**config.mk**
```make
export PLATFORM = asap7
export DESIGN_NAME = uart_tx_fifo
export DESIGN_NICKNAME = d
export VERILOG_FILES = /design/src/rtl/uart_tx_fifo.sv
export SDC_FILE = /design/constraint.sdc
export NUM_CORES = 1
export LEC_CHECK = 0
export BUFFER_PORTS_ARGS = -buffer_cell BUFx2_ASAP7_75t_R
export CAP_MARGIN = 30
export CORE_ASPECT_RATIO = 1.4
export CORE_MARGIN = 1
export CORE_UTILIZATION = 35
export CORNER = TC
export CTS_BUF_LIST = BUFx16f_ASAP7_75t_R
export DETAILED_ROUTE_END_ITERATION = 6
export GPL_TIMING_DRIVEN = 0
export SYNTH_ARGS = -nofsm -noshare
export SYNTH_HDL_FRONTEND = slang
export SYNTH_SLANG_ARGS = --single-unit
```
**constraint.sdc**
```tcl
# times in ps, capacitances in fF
create_clock -name clk -period 570 [get_ports clk]
set_input_delay 28.5 -clock clk [delete_from_list [all_inputs] [get_ports clk]]
set_output_delay 28.5 -clock clk [all_outputs]
set_load 2 [all_outputs]
```
**src/rtl/uart_tx_fifo.sv**
```systemverilog
// ---------------------------------------------------------------------------
// uart_tx_fifo
//   UART transmitter fed by a FIFO. Accepted bytes are queued and sent as
//   frames: one start bit (0), pDataBits data bits LSB first, an optional
//   parity bit, and one or two stop bits (1). Baud divisor, stop-bit count
//   and parity mode are latched when a frame starts. Back-to-back frames are
//   sent with no idle gap.
//
//   Optional feature: define UART_TX_PARITY_EN to build parity support.
//   Without it the parity input is ignored and every frame is no-parity.
//
// Ports
//   clk     in   single clock, all state on the rising edge
//   rst     in   asynchronous active-low reset
//   div     in   clk ticks per bit (0 and 1 both mean one tick)
//   stop2   in   1 = two stop bits, 0 = one
//   parity  in   00 none, 01 even, 10 odd, 11 none
//   stb     in   write request; byte accepted when stb && ready
//   data    in   write byte; bits above pDataBits-1 ignored
//   ready   out  FIFO not full
//   level   out  entries currently stored
//   busy    out  frame in progress or FIFO non-empty
//   tx      out  serial line, idle high
// ---------------------------------------------------------------------------
module uart_tx_fifo #(
   parameter int pDataBits  = 8,
   parameter int pFifoDepth = 16,
   parameter int pDivWidth  = 16
) (
   input  logic                          clk,
   input  logic                          rst,
   input  logic [pDivWidth-1:0]          div,
   input  logic                          stop2,
   input  logic [1:0]                    parity,
   input  logic                          stb,
   input  logic [7:0]                    data,
   output logic                          ready,
   output logic [$clog2(pFifoDepth):0]   level,
   output logic                          busy,
   output logic                          tx
);

   localparam int AW = $clog2(pFifoDepth);
   localparam int BW = $clog2(pDataBits);
   localparam logic [BW-1:0] LAST_BIT = BW'(pDataBits - 1);
   localparam logic [pDivWidth-1:0] DIV_ONE = {{(pDivWidth-1){1'b0}}, 1'b1};

   localparam logic [2:0] S_IDLE   = 3'd0;
   localparam logic [2:0] S_START  = 3'd1;
   localparam logic [2:0] S_DATA   = 3'd2;
`ifdef UART_TX_PARITY_EN
   localparam logic [2:0] S_PARITY = 3'd3;
`endif
   localparam logic [2:0] S_STOP   = 3'd4;

   // FIFO storage and bookkeeping
   logic [pDataBits-1:0] mem [pFifoDepth];
   logic [AW-1:0]        wr_ptr;
   logic [AW-1:0]        rd_ptr;

   // Frame engine
   logic [2:0]           state;
   logic [pDivWidth-1:0] baud_cnt;
   logic [pDivWidth-1:0] div_q;
   logic [BW-1:0]        bit_cnt;
   logic [pDataBits-1:0] shreg;
   logic                 stop2_q;
   logic                 stop_more;   // another stop bit follows the current one

`ifdef UART_TX_PARITY_EN
   logic                 par_en_q;
   logic                 par_bit_q;
   logic                 unused_in;
   assign unused_in = ^data;
`else
   logic                 unused_in;
   assign unused_in = ^{parity, data};
`endif

   logic                 push;
   logic                 pop;
   logic                 empty;
   logic                 bit_done;
   logic                 last_stop;
   logic [pDivWidth-1:0] div_eff;
   logic [pDataBits-1:0] head;

   assign empty     = (level == '0);
   assign ready     = (level != (AW+1)'(pFifoDepth));
   assign busy      = (state != S_IDLE) || !empty;
   assign push      = stb && ready;
   assign bit_done  = (baud_cnt == '0);
   assign last_stop = (state == S_STOP) && bit_done && !stop_more;
   // A new frame starts from Idle, or straight out of the final stop bit so
   // consecutive frames abut with no idle gap.
   assign pop       = !empty && ((state == S_IDLE) || last_stop);
   assign div_eff   = (div > DIV_ONE) ? div : DIV_ONE;
   assign head      = mem[rd_ptr];

   // NOTE: storage has no reset; level and pointers alone define validity.
   always_ff @(posedge clk) begin
      if (push) mem[wr_ptr] <= data[pDataBits-1:0];
   end

   // Pointers wrap naturally because the depth is a power of two.
   always_ff @(posedge clk or negedge rst) begin
      if (!rst) begin
         wr_ptr <= '0;
         rd_ptr <= '0;
         level  <= '0;
      end else begin
         if (push) wr_ptr <= wr_ptr + 1'b1;
         if (pop)  rd_ptr <= rd_ptr + 1'b1;
         case ({push, pop})
            2'b10:   level <= level + 1'b1;
            2'b01:   level <= level - 1'b1;
            default: level <= level;
         endcase
      end
   end

   // tx is registered from the next-state decision, so the first start-bit
   // cycle appears one clk after the pop.
   always_ff @(posedge clk or negedge rst) begin
      if (!rst) begin
         state     <= S_IDLE;
         baud_cnt  <= '0;
         div_q     <= '0;
         bit_cnt   <= '0;
         shreg     <= '0;
         stop2_q   <= 1'b0;
         stop_more <= 1'b0;
         tx        <= 1'b1;
`ifdef UART_TX_PARITY_EN
         par_en_q  <= 1'b0;
         par_bit_q <= 1'b0;
`endif
      end else if (pop) begin
         state     <= S_START;
         baud_cnt  <= div_eff - 1'b1;
         div_q     <= div_eff;
         stop2_q   <= stop2;
         shreg     <= head;
         bit_cnt   <= '0;
         tx        <= 1'b0;
`ifdef UART_TX_PARITY_EN
         par_en_q  <= parity[0] ^ parity[1];
         par_bit_q <= (^head) ^ parity[1];
`endif
      end else begin
         case (state)
            S_IDLE: begin
               tx <= 1'b1;
            end
            S_START: begin
               if (bit_done) begin
                  state    <= S_DATA;
                  baud_cnt <= div_q - 1'b1;
                  tx       <= shreg[0];
               end else begin
                  baud_cnt <= baud_cnt - 1'b1;
               end
            end
            S_DATA: begin
               if (bit_done) begin
                  baud_cnt <= div_q - 1'b1;
                  if (bit_cnt == LAST_BIT) begin
`ifdef UART_TX_PARITY_EN
                     if (par_en_q) begin
                        state <= S_PARITY;
                        tx    <= par_bit_q;
                     end else begin
                        state     <= S_STOP;
                        tx        <= 1'b1;
                        stop_more <= stop2_q;
                     end
`else
                     state     <= S_STOP;
                     tx        <= 1'b1;
                     stop_more <= stop2_q;
`endif
                  end else begin
                     bit_cnt <= bit_cnt + 1'b1;
                     shreg   <= shreg >> 1;
                     tx      <= shreg[1];
                  end
               end else begin
                  baud_cnt <= baud_cnt - 1'b1;
               end
            end
`ifdef UART_TX_PARITY_EN
            S_PARITY: begin
               if (bit_done) begin
                  state     <= S_STOP;
                  baud_cnt  <= div_q - 1'b1;
                  tx        <= 1'b1;
                  stop_more <= stop2_q;
               end else begin
                  baud_cnt <= baud_cnt - 1'b1;
               end
            end
`endif
            S_STOP: begin
               tx <= 1'b1;
               if (bit_done) begin
                  if (stop_more) begin
                     stop_more <= 1'b0;
                     baud_cnt  <= div_q - 1'b1;
                  end else begin
                     state <= S_IDLE;
                  end
               end else begin
                  baud_cnt <= baud_cnt - 1'b1;
               end
            end
            default: begin
               state <= S_IDLE;
               tx    <= 1'b1;
            end
         endcase
      end
   end

endmodule

```
======== Yosys cells after proc, flatten, opt, wreduce, memory -nomap -nowiden ========
Memory sizes are Yosys's and may differ from the RTL's.
Index checks and enable logic that the tools add are counted.
Widths: inputs -> output; s select.
word-level totals
  register bits ........................... 62
  memory bits (writable) .................. 128
  input port bits ......................... 30
  output and inout bits ................... 8
  word-level logic and storage cells ...... 96
  memories ................................ 1
memories
  name  words  width  rd ports  clocked after memory_dff  wr ports  line  RTL
  mem   16     8      1         0                         1         57    logic [pDataBits-1:0] mem [pFifoDepth];
operators by class
  $add $sub $neg .......................... 8
  $lt $le $gt $ge ......................... 1
  eq/ne operators ......................... 18
  multiplexer cells ....................... 33
  bitwise operators ....................... 1
  reductions and logical operators ........ 23
operators by type and width
  cell                   count
  $mux 16                5
  $sub 16x1->16 const B  3
  $mux 8                 4
  $pmux 16 s2            1
  $mux 3                 10
  $gt 16x1->1 const B    1
  $logic_not 16->1       1
  $ne 3x3->1 const B     5
  $pmux 3 s4             1
  $ne 2x2->1 const B     5
  $pmux 5 s2             1
  $mux 1                 9
  $add 4x1->4 const B    2
  $reduce_bool 2->1      4
  $eq 3x3->1 const B     2
  $reduce_and 6->1       1
  $reduce_bool 3->1      2
  $add 5x1->5 const B    1
  $logic_not 5->1        1
  $ne 5x5->1 const B     1
  $reduce_and 5->1       1
  $sub 5x1->5 const B    1
  $logic_and 1x1->1      4
  $ne 4x4->1 const B     1
  13 further kinds       17

======== Longest topological paths before layout ========
Gate-level depths: netlist of the first run.
  word-level depth ........................ 7
  mapped depth ............................ 14
  mapped depth without buffers ............ 9

======== Worst setup path before layout of the first run ========
No wires, ideal clock.
  path type ............................... reg-to-reg
  from .................................... reg level[1]
  to ...................................... reg level[4]
  library setup time ...................... 8.6 ps
  arrival time ............................ 462.7 ps
  data required time ...................... 561.4 ps
  setup slack ............................. 98.7 ps
  cell stages (with the launch flop) ...... 14
  path buffers ............................ 4
  clock period less this slack ............ 471.3 ps
  path through ............................ DFFASRHQNx1 -> AND5x2 -> NOR3x1 -> AO22x2 -> BUFx3 -> BUFx2 -> BUFx2 -> BUFx2 -> NAND2x1 -> FAx1 -> INVx1 -> AND3x1 -> AO21x1 -> XNOR2x2
on the way
  word-level cells in the longest chain between the ends .. 5
  elaborated cells between the ends (all ways) .. 11
  classes of those cells .................. add/sub (2); eq/ne (3); mux (1); reduce/logical (5)
RTL lines
  item                                                 line  RTL
  start: declaration                                   38    output logic [$clog2(pFifoDepth):0] level,
  start signal: assignment                             115   2'b10: level <= level + 1'b1;
  start signal: assignment                             116   2'b01: level <= level - 1'b1;
  start signal: assignment                             117   default: level <= level;
  branches (longest 5 deep; another with $sub 5x1->5)  n/a
Several ways; the timed one is not identified.
A chain may end at the register's enable or synchronous reset.

======== Final worst setup path of the first run ========
  from .................................... reg baud_cnt[3]
  to ...................................... reg level[2]
on the way
  word-level cells in the longest chain between the ends .. 7
  elaborated cells between the ends (all ways) .. 9
  classes of those cells .................. eq/ne (2); mux (1); reduce/logical (6)
RTL lines
  item                                             line  RTL
  start: declaration                               63    logic [pDivWidth-1:0] baud_cnt;
  start signal: assignment                         140   baud_cnt <= div_eff - 1'b1;
  start signal: assignment                         158   baud_cnt <= div_q - 1'b1;
  start signal: assignment                         161   baud_cnt <= baud_cnt - 1'b1;
  $logic_not 16->1 *                               92    assign bit_done = (baud_cnt == '0);
  $logic_and 1x1->1 * (2 in series)                93    assign last_stop = (state == S_STOP) && bit_done && !stop_more;
  $logic_or 1x1->1 *                               96    assign pop = !empty && ((state == S_IDLE) || last_stop);
  $logic_and 1x1->1 *                              96
  $eq 2x1->1 or $eq 2x2->1 (tied branches)         114   case ({push, pop})
  $pmux 5 s2 or $reduce_bool 2->1 (tied branches)  n/a
Every way passes the cells marked *; elsewhere a longest branch is shown, timed or not.

==> impl_metrics.env, run 1 <==
export IMPL_synthSimpleGateAreaFrac=0.2534
export IMPL_clk_latency_ps=71
export IMPL_synth_area_leaders="DFFHQNx1 26%, DFFASRHQNx1 16%, AO21x1 13%"
export IMPL_synth_cell_types=40
export IMPL_synthTopCellsByCount="215 x AO21x1, 133 x NOR2x1, 128 x DFFHQNx1"
export IMPL_synth_ff_type="DFFHQNx1"
export IMPL_htreeDepth=4
export IMPL_clockBufferDepth=2
export IMPL_m2_usage=0.1690
export IMPL_setup_violations=0
export IMPL_die_w_um=19.10
export IMPL_yosysWarnings=1
export IMPL_grt_usage=0.08031
export IMPL_io_buffer_count=35
export IMPL_synth_area_um2=143.3
export IMPL_tightest_slew_ps=84.19
export IMPL_hp_class="in2reg"
export IMPL_first_global_vias=9206
export IMPL_post_dp_cell_area_um2=153.7
export IMPL_postCtsSetupBuffers=0
export IMPL_row_count=88
export IMPL_ys_seq_elements=190
export IMPL_cts_tree="built"
export IMPL_clock_sinks=190
export IMPL_numPlacedInstances=1359
export IMPL_start_util=0.3535
export IMPL_critPathCaptureType="flip-flop"
export IMPL_worst_ep_arrival_time_ps=581
export IMPL_fin_hold_ws_ps=7.192
export IMPL_max_freq_mhz=1841
export IMPL_postRouteAntennaNets=0
export IMPL_cellLeakagePower_nw=123.6
export IMPL_async_reset_ff_frac=0.3263
export IMPL_synth_seq_area_share=0.4245
export IMPL_synth_area_leader_cell="DFFHQNx1"
export IMPL_antenna_cells=0
export IMPL_fp_dieH_um=25.94
export IMPL_die_area_um2=495.5
export IMPL_route_detailed_drc=0
export IMPL_netlist_area_leader_share=0.2605
export IMPL_use_m3=0.1830
export IMPL_grt_start_max_net_pins=63
export IMPL_yosysMostFrequentCell="AO21x1"
export IMPL_stdcell_count=1409
export IMPL_grt_pass1_wl_mm=4.959
export IMPL_cp_max_fo=10
export IMPL_fin_crit_sh=0.9532
export IMPL_hpwl_mm=2.400
export IMPL_postSynthCellCount=1087
export IMPL_status="complete, no violations"
export IMPL_finalMaxSlewViolations=0
export IMPL_via_per_inst=7.061
export IMPL_irDropWorstVdd_mv=4.197
export IMPL_fin_skew_ps=16.74
export IMPL_grt_use_m4=0.01443
export IMPL_wirelength_mm=3.252
export IMPL_io_pins=38
export IMPL_cts_hold_buf=13
export IMPL_finalSetupTns_ps=0
export IMPL_synth_comb_area_leader="simple AND/OR/NAND/NOR gates"
export IMPL_vias=9949
export IMPL_crit_type="reg2reg"
export IMPL_gp_congestion=0.5592
export IMPL_period_needed_ps=543.3
export IMPL_rsz0062_at_grt="no"
export IMPL_avgSynthCellArea_um2=0.1318
export IMPL_synth_xor_area_share=0.01791
export IMPL_cts_root_buf="BUFx16f"
export IMPL_critPathLaunchType="flip-flop"
export IMPL_finalInstanceArea_um2=163.3
export IMPL_syn2layout_area_growth_pct=13.92
export IMPL_grt_busiest_layer="M3"
export IMPL_finalHoldViolCount=0
export IMPL_final_fill_count=2005
export IMPL_cap_violations=0
export IMPL_overflow=0
export IMPL_relSlewSlack=0.7369
export IMPL_clkTransAtPathRegs_ps=17
export IMPL_drive_above_1_share=0.3268
export IMPL_firstDrtPassIters=4
export IMPL_final_nets=1251
export IMPL_synth_fa_ha_area_frac=0.001424
export IMPL_drtIter0Drc=230
export IMPL_synth_compound_area_frac=0.2456
export IMPL_post_drt_wl_per_cell_um=2.308
export IMPL_p_per_area_nw_per_um2=16320
export IMPL_coreArea_um2=405.4
export IMPL_crit_required_ps=607
export IMPL_cts_buffers=17
export IMPL_cts_resized=0
per-layer routing:
metal,vias up,wire length [um],share of wire
M6,0,0,0
M5,0,63,0.019
M3,411,1784,0.55
M4,33,181,0.056
M2,5615,1222,0.38
M7,-,0,0
M1,3890,-,-
kinds of logic after synthesis:
logic type,after synthesis
other,1
buffers and inverters,130
AOI/OAI and AO/OA,350
DFF,190
xor gates and xnor gates,16
adders and majority gates,1
and+or+nand+nor,399
flip-flops by register name (all words and copies together) (netlist names):
name,cells
bit_cnt,3
tx,1
level,5
shreg,8
div_q,16
mem,128
baud_cnt,16
stop_more,1
rd_ptr,4
state,3
stop2_q,1
wr_ptr,4
critical path: stages, from the launching register on:
cell and delay, ps:
DFFASRHQNx1 67, AND4x1 53, AND5x2 48, AO22x2 28, BUFx3 32, BUFx2 42
BUFx2 40, BUFx2 46, NAND2x1 19, FAx1 37, INVx1 21, AO21x1 26
AND2x2 20, XNOR2x2 28
through the flow:
| step | total power [mW] | worst slack (ps) | util |
|---|---|---|---|
| floorplan | 2.063 | 98.67 | - |
| detailed placement | 2.241 | 47.06 | 0.3790 |
| global route | 2.756 | 14.20 | 0.4027 |
| global placement | 2.236 | 46.74 | 0.3790 |
| CTS | 2.671 | 34.35 | 0.4005 |
| finish | 2.665 | 26.69 | 0.4027 |
layout make-up:
class | instances | area, um^2 | area share
tie cells | 62 | 2.712 | 0.01661
multi-input cells | 766 | 74.29 | 0.4550
inverters | 53 | 2.318 | 0.01420
repair buffers | 53 | 4.359 | 0.02670
well taps | 176 | 5.132 | 0.03144
flip-flops and latches | 190 | 60.83 | 0.3726
clock inverters | 11 | 1.050 | 0.006430
plain buffers | 77 | 5.832 | 0.03572
clock buffers | 21 | 6.736 | 0.04126
placed cells by master, fill, tap and decap left out, types with 2 or more instances in the layout:
cell type | netlist | routed
AO221x1 | 3 | 3
AND5x2 | 2 | 2
AO32x1 | 8 | 8
DFFASRHQNx1 | 62 | 62
TIEHIx1 | 1 | 62
NOR2x1 | 133 | 133
AND3x1 | 23 | 23
OR4x1 | 4 | 4
OR5x1 | 3 | 3
OR2x2 | 45 | 45
AO211x2 | 2 | 2
INVx2 | 0 | 2
INVx5 | 0 | 3
AND4x1 | 13 | 13
AOI21x1 | 10 | 10
AND2x2 | 93 | 93
INVx3 | 0 | 3
OAI21x1 | 16 | 16
BUFx16f | 0 | 23
OA211x2 | 27 | 27
OA21x2 | 49 | 49
BUFx6f | 2 | 2
BUFx3 | 5 | 5
XNOR2x2 | 15 | 15
OA31x2 | 6 | 6
AO21x1 | 215 | 215
AND5x1 | 4 | 4
NOR3x1 | 3 | 3
DFFHQNx1 | 128 | 128
OR3x1 | 31 | 31
AO22x1 | 5 | 5
NAND2x1 | 39 | 39
NAND3x1 | 4 | 4
INVx1 | 53 | 55
BUFx2 | 70 | 121
AOI22x1 | 5 | 5
report_power, final:
group,switching [mW],internal (mW),total [mW],leakage (nW)
logic,0.624,0.715,1.34,71.5
registers,0.143,0.755,0.898,40.4
clock network,0.169,0.259,0.428,11.7
worst paths after layout:
check,startpoint,to,slack [ps],cells after the start
hold / removal,data[5],mem[7][5]$_DFFE_PP_,7,3
hold reg to reg,div_q[6]$_DFFE_PN0P_,div_q[6]$_DFFE_PN0P_,57,1
setup / recovery,baud_cnt[3]$_DFFE_PN0P_,level[2]$_DFFE_PN0P_,27,13
min in group asynchronous,rst,baud_cnt[1]$_DFFE_PN0P_,12,4
setup reg to reg,baud_cnt[3]$_DFFE_PN0P_,level[2]$_DFFE_PN0P_,27,13
max in group asynchronous,rst,tx$_DFFE_PN1P_,476,5
(Power assumes the default switching activity.)
==> run 2: changes to the inputs <==
--- a/config.mk
+++ b/config.mk
@@ -7,13 +7,14 @@
 export LEC_CHECK = 0
 export BUFFER_PORTS_ARGS = -buffer_cell BUFx2_ASAP7_75t_R
 export CAP_MARGIN = 30
-export CORE_ASPECT_RATIO = 1.4
+export CORE_ASPECT_RATIO = 1.25
 export CORE_MARGIN = 1
 export CORE_UTILIZATION = 35
 export CORNER = TC
 export CTS_BUF_LIST = BUFx16f_ASAP7_75t_R
 export DETAILED_ROUTE_END_ITERATION = 6
 export GPL_TIMING_DRIVEN = 0
+export RECOVER_POWER = 50
 export SYNTH_ARGS = -nofsm -noshare
 export SYNTH_HDL_FRONTEND = slang
 export SYNTH_SLANG_ARGS = --single-unit
==> impl_metrics.env, run 2 (synthesis results as in run 1) <==
export IMPL_cap_violations=0
export IMPL_vias=9754
export IMPL_finalMaxSlewViolations=0
export IMPL_reg_top3="mem: 128 flops, baud_cnt: 16 flops, div_q: 16 flops"
export IMPL_critPathLaunchType="flip-flop"
export IMPL_grt_start_max_net_pins=63
export IMPL_cp_max_fo=10
export IMPL_syn2layout_area_growth_pct=12.89
export IMPL_post_dp_cell_area_um2=153.4
export IMPL_coreArea_um2=404.2
export IMPL_final_util=0.4003
export IMPL_clockBufferDepth=2
export IMPL_postRouteAntennaNets=0
export IMPL_fin_crit_sh=0.9598
export IMPL_overflow=0
export IMPL_fin_hold_ws_ps=-0.04235
export IMPL_drtIter0Drc=179
export IMPL_hp_class="in2reg"
export IMPL_critPathCaptureType="flip-flop"
export IMPL_crit_required_ps=609
export IMPL_largest_reg_flops=128
export IMPL_tightest_slew_ps=293.0
export IMPL_final_cell_mix="215 x AO21x1, 133 x NOR2x1, 128 x DFFHQNx1"
export IMPL_fp_dieH_um=24.62
export IMPL_status="finished, violations left"
export IMPL_largest_register="mem"
export IMPL_cts_resized=0
export IMPL_antenna_cells=0
export IMPL_cellLeakagePower_nw=121.3
export IMPL_period_needed_ps=547.1
export IMPL_rsz0062_at_grt="no"
export IMPL_final_nets=1246
export IMPL_die_area_um2=494.9
export IMPL_row_count=83
export IMPL_critical_path_startpoint="baud_cnt[3]$_DFFE_PN0P_"
export IMPL_first_global_vias=8930
export IMPL_finalInstanceArea_um2=161.8
export IMPL_p_per_area_nw_per_um2=16280
export IMPL_htreeDepth=4
export IMPL_max_freq_mhz=1828
export IMPL_finalSetupTns_ps=0
export IMPL_final_common_cell="AO21x1"
export IMPL_via_per_inst=7.002
export IMPL_clkTransAtPathRegs_ps=14
export IMPL_reg2reg_depth=13
export IMPL_gp_congestion=0.5545
export IMPL_drive_above_1_share=0.3236
export IMPL_clock_sinks=190
export IMPL_irDropWorstVdd_mv=4.254
export IMPL_hpwl_mm=2.321
export IMPL_cts_buffers=17
export IMPL_holdCritStartpoint="div[10]"
export IMPL_worst_hold_path_num_cells=3
export IMPL_grt_pass1_wl_mm=4.855
export IMPL_finalHoldViolCount=1
export IMPL_post_drt_wl_per_cell_um=2.261
export IMPL_cts_root_buf="BUFx16f"
export IMPL_start_util=0.3546
export IMPL_route_detailed_drc=0
export IMPL_firstDrtPassIters=4
export IMPL_wirelength_mm=3.150
export IMPL_r2r_start="baud_cnt[3]$_DFFE_PN0P_"
export IMPL_relSlewSlack=0.08427
export IMPL_fin_skew_ps=13.53
export IMPL_die_w_um=20.10
export IMPL_numPlacedInstances=1349
export IMPL_crit_type="reg2reg"
export IMPL_io_buffer_count=35
export IMPL_cts_tree="built"
export IMPL_clk_latency_ps=68
export IMPL_io_pins=38
export IMPL_worst_ep_arrival_time_ps=586
export IMPL_violations="negative hold slack"
export IMPL_setup_violations=0
export IMPL_grt_usage=0.07810
export IMPL_stdcell_count=1393
-- run 2: repair_timing --
action	CTS	global route
hold buffers	13	0
hold endpoints to repair	52	0
setup endpoints to repair	0	0
setup buffers	0	0
-- run 2: critical path, cell delays in order (launching register included) --
cell and delay [ps]:
DFFASRHQNx1 67, AND4x1 54, AND5x2 49, AO22x2 30
BUFx3 32, BUFx2 42, BUFx2 41, BUFx2 47
NAND2x1 18, FAx1 36, INVx1 20, AO21x1 25
AND2x2 20, XNOR2x2 27
-- run 2: path summary, 6_finish.rpt --
check	endpoint	slack [ps]
max	level[2]$_DFFE_PN0P_	23
min	div_q[10]$_DFFE_PN0P_	-0.04
max reg2reg	level[2]$_DFFE_PN0P_	23
min reg2reg	div_q[15]$_DFFE_PN0P_	56
max in group asynchronous	tx$_DFFE_PN1P_	435
min in group asynchronous	level[0]$_DFFE_PN0P_	20
-- run 2: per-layer routing --
layer  track usage  wire length [um]  share of wire
M4         0.01631               167          0.053
M2          0.1746              1278           0.41
M5         0.01531                39          0.012
M3          0.1709              1664           0.53
M6               0                 0              0
M7               0                 0              0
-- run 2: stage by stage --
stage	hold WS [ps]	total power, mW	setup WS, ps
after floorplan	1.832	2.063	98.67
after global placement	53.25	2.229	36.23
after detailed placement	53.67	2.237	38.93
after CTS	2.075	2.645	28.22
after global routing	0.3072	2.726	10.10
final	-0.04235	2.633	22.90
-- run 2: final cells by class --
cell class	count	area, um^2
buffer	77	5.759
clock buffer	19	6.094
clock inverter	12	1.618
multi-input combinational	766	74.11
tap	166	4.841
timing repair buffer	48	3.499
sequential	190	60.83
fill	2000	242.4
inverter	53	2.318
tie	62	2.712
-- run 2: report_power, final --
| part | leakage [nW] | total, mW | internal, mW | switching (mW) |
|---|---|---|---|---|
| logic | 70.0 | 1.33 | 0.711 | 0.617 |
| registers | 40.4 | 0.898 | 0.756 | 0.142 |
| clock network | 10.8 | 0.407 | 0.237 | 0.170 |
==> run 3: changes to the inputs <==
--- a/config.mk
+++ b/config.mk
@@ -5,6 +5,7 @@
 export SDC_FILE = /design/constraint.sdc
 export NUM_CORES = 1
 export LEC_CHECK = 0
+export ABC_AREA = 1
 export BUFFER_PORTS_ARGS = -buffer_cell BUFx2_ASAP7_75t_R
 export CAP_MARGIN = 30
 export CORE_ASPECT_RATIO = 1.25
==> impl_metrics.env, run 3 <==
export IMPL_start_util=0.3538
export IMPL_synth_seq_area_share=0.4057
export IMPL_crit_chain="INVx1, OR3x1, NOR2x1, AND2x2, BUFx6f, INVx4, NAND2x2, BUFx6f, NOR2x1, INVx1, FAx1, INVx1, OA21x2, OR3x1, XOR2x2"
export IMPL_cts_resized=0
export IMPL_netlist_area_leader_share=0.2489
export IMPL_setup_violations=0
export IMPL_yosysWarnings=1
export IMPL_regArea_um2=60.83
export IMPL_r2r_start="level[1]$_DFFE_PN0P_"
export IMPL_fp_dieH_um=25.14
export IMPL_syn2layout_area_growth_pct=13.08
export IMPL_grt_start_max_net_pins=63
export IMPL_hpwl_mm=2.527
export IMPL_worst_path_buf_inv=6
export IMPL_crit_type="reg2reg"
export IMPL_ys_seq_elements=190
export IMPL_postSynthCellCount=1145
export IMPL_synth_area_um2=149.9
export IMPL_status="complete, no violations"
export IMPL_die_w_um=20.51
export IMPL_cellLeakagePower_nw=124.6
export IMPL_multi_input_area_um2=77.59
export IMPL_vias=10219
export IMPL_reg_top3="mem: 128 flops, baud_cnt: 16 flops, div_q: 16 flops"
export IMPL_hp_class="in2reg"
export IMPL_synth_area_leader_cell="DFFHQNx1"
export IMPL_ff2ff_setup_slack_ps=96
export IMPL_fin_hold_ws_ps=5.713
export IMPL_final_cell_mix="146 x AO21x1, 136 x INVx1, 128 x NAND2x1, 128 x DFFHQNx1, 122 x NOR2x1"
export IMPL_post_drt_wl_per_cell_um=2.316
export IMPL_worst_ep_arrival_time_ps=519
export IMPL_r2r_end="level[4]$_DFFE_PN0P_"
export IMPL_row_count=85
export IMPL_max_freq_mhz=2110
export IMPL_synth_ff_type="DFFHQNx1"
export IMPL_critPathCaptureType="flip-flop"
export IMPL_cap_violations=0
export IMPL_synthTopCellsByCount="146 x AO21x1, 132 x INVx1, 128 x DFFHQNx1, 128 x NAND2x1, 122 x NOR2x1"
export IMPL_clk_latency_ps=70
export IMPL_gp_congestion=0.5468
export IMPL_reg2reg_depth=15
export IMPL_wirelength_mm=3.370
export IMPL_finalSetupTns_ps=0
export IMPL_rsz0062_at_grt="no"
export IMPL_post_place_ws_ps=104.7
export IMPL_via_per_inst=7.023
export IMPL_largest_reg_flops=128
export IMPL_critPathLaunchType="flip-flop"
export IMPL_final_util=0.4000
export IMPL_io_pins=38
export IMPL_p_per_area_nw_per_um2=15390
export IMPL_cts_tree="built"
export IMPL_overflow=0
export IMPL_final_fill_count=2042
export IMPL_die_area_um2=515.7
export IMPL_fin_skew_ps=14.82
export IMPL_crit_top_cell="INVx1"
export IMPL_finalMaxSlewViolations=0
export IMPL_avgSynthCellArea_um2=0.1310
export IMPL_cp_slowest_cell="DFFASRHQNx1"
export IMPL_drive_above_1_share=0.2553
export IMPL_yosysMostFrequentCell="AO21x1"
export IMPL_grt_usage=0.08079
export IMPL_htreeDepth=4
export IMPL_fin_crit_sh=0.8315
export IMPL_grt_pass1_wl_mm=5.136
export IMPL_cpPeakStageDelay_ps=74
export IMPL_tightest_slew_ps=127.9
export IMPL_route_detailed_drc=0
export IMPL_final_nets=1304
export IMPL_synth_area_leaders="DFFHQNx1 25%, DFFASRHQNx1 16%, AO21x1 8.5%"
export IMPL_cp_top_family="buffers and inverters"
export IMPL_final_common_cell="AO21x1"
export IMPL_clkTransAtPathRegs_ps=15
export IMPL_first_global_vias=9084
export IMPL_async_reset_ff_frac=0.3263
export IMPL_holdPathEnd="mem[7][1]$_DFFE_PP_"
export IMPL_irDropWorstVdd_mv=5.070
export IMPL_clockBufferDepth=2
export IMPL_finalHoldViolCount=0
export IMPL_antenna_cells=0
export IMPL_fin_ws_ps=96.05
export IMPL_period_needed_ps=473.9
export IMPL_cp_max_fo=10
export IMPL_cts_buffers=17
export IMPL_drtIter0Drc=253
export IMPL_coreArea_um2=423.8
export IMPL_largest_register="mem"
export IMPL_relSlewSlack=0.6004
export IMPL_crit_required_ps=615
export IMPL_postRouteAntennaNets=0
export IMPL_synth_cell_types=42
export IMPL_holdCritStartpoint="data[1]"
export IMPL_worst_hold_path_num_cells=3
export IMPL_firstDrtPassIters=4
export IMPL_io_buffer_count=31
export IMPL_cts_root_buf="BUFx16f"
export IMPL_clock_sinks=190
## run 3: cell count changes after synthesis, sizes merged, moves of 24 or more
cell	change
INV	+89
OR3	-24
OA21	+50
OR2	-43
AND2	-76
AO21	-67
OAI21	+40
NAND2	+108
## run 3: layer usage
metal  part of all wire  vias up  global-route usage  wire length [um]
M7                    0        -                   0                 0
M1                    -     3953                   -                 -
M3                 0.52      401              0.1710              1757
M4                0.061       37             0.01421               205
M5                0.014        0             0.01698                46
M6                    0        0                   0                 0
M2                 0.40     5828              0.1885              1360
## run 3: worst max path at each step
| stage | cells after the start | from | slack, ps | end |
|---|---|---|---|---|
| 5_1_grt | 15 | level[1]$_DFFE_PN0P_ | 75 | level[4]$_DFFE_PN0P_ |
| 3_3_place_gp | 15 | baud_cnt[13]$_DFFE_PN0P_ | 106 | level[4]$_DFFE_PN0P_ |
| 3_5_place_dp | 15 | baud_cnt[13]$_DFFE_PN0P_ | 105 | level[4]$_DFFE_PN0P_ |
| 4_1_cts | 15 | baud_cnt[13]$_DFFE_PN0P_ | 99 | level[4]$_DFFE_PN0P_ |
| 2_1_floorplan | 15 | level[1]$_DFFE_PN0P_ | 141 | level[4]$_DFFE_PN0P_ |
| 6_report | 15 | level[1]$_DFFE_PN0P_ | 96 | level[4]$_DFFE_PN0P_ |
## run 3: worst register-to-register path, stage delays in order (launching register included)
cell and delay [ps]:
DFFASRHQNx1 74, INVx1 24, OR3x1 25, NOR2x1 16, AND2x2 24, BUFx6f 21
INVx4 28, NAND2x2 19, BUFx6f 31, NOR2x1 30, INVx1 22, FAx1 30
INVx1 24, OA21x2 29, OR3x1 28, XOR2x2 33
## run 3: metrics by stage
step	cell area [um^2]	cells	power (mW)
2_1_floorplan	152.6	1206	2.016
3_3_place_gp	159.8	1407	2.190
3_5_place_dp	159.8	1407	2.195
4_1_cts	169.3	1449	2.623
5_1_grt	169.6	1455	2.705
6_report	169.6	1455	2.610
## run 3: cell families after synthesis
| family | Yosys count | share of synthesized area |
|---|---|---|
| buffers and inverters | 203 | 0.07614 |
| adder cells (fa/ha/maj) | 1 | 0.001361 |
| flip-flops | 190 | 0.4057 |
| AND/OR/NAND/NOR | 353 | 0.2300 |
| XOR/XNOR | 12 | 0.01303 |
| AO/OA/AOI/OAI | 385 | 0.2735 |
| other | 1 | 0.0002917 |
## run 3: what timing repair did
action	CTS	global route
setup buffers	0	0
hold buffers	11	4
endpoints found under the hold margin	20	16
## run 3: where the power goes
group | leakage, nW | total (mW) | switching, mW | internal [mW]
sequential | 39.8 | 0.869 | 0.138 | 0.731
clock | 11.5 | 0.427 | 0.184 | 0.243
combinational | 73.3 | 1.31 | 0.732 | 0.581
## run 3: final cells by class
class	count	share of cell area
inverters	142	0.03758
clock inverters	12	0.01522
repair buffers	48	0.02064
flip-flops and latches	190	0.3588
tie cells	62	0.01599
plain buffers	61	0.02898
well taps	170	0.02924
clock buffers	19	0.03594
multi-input cells	751	0.4576
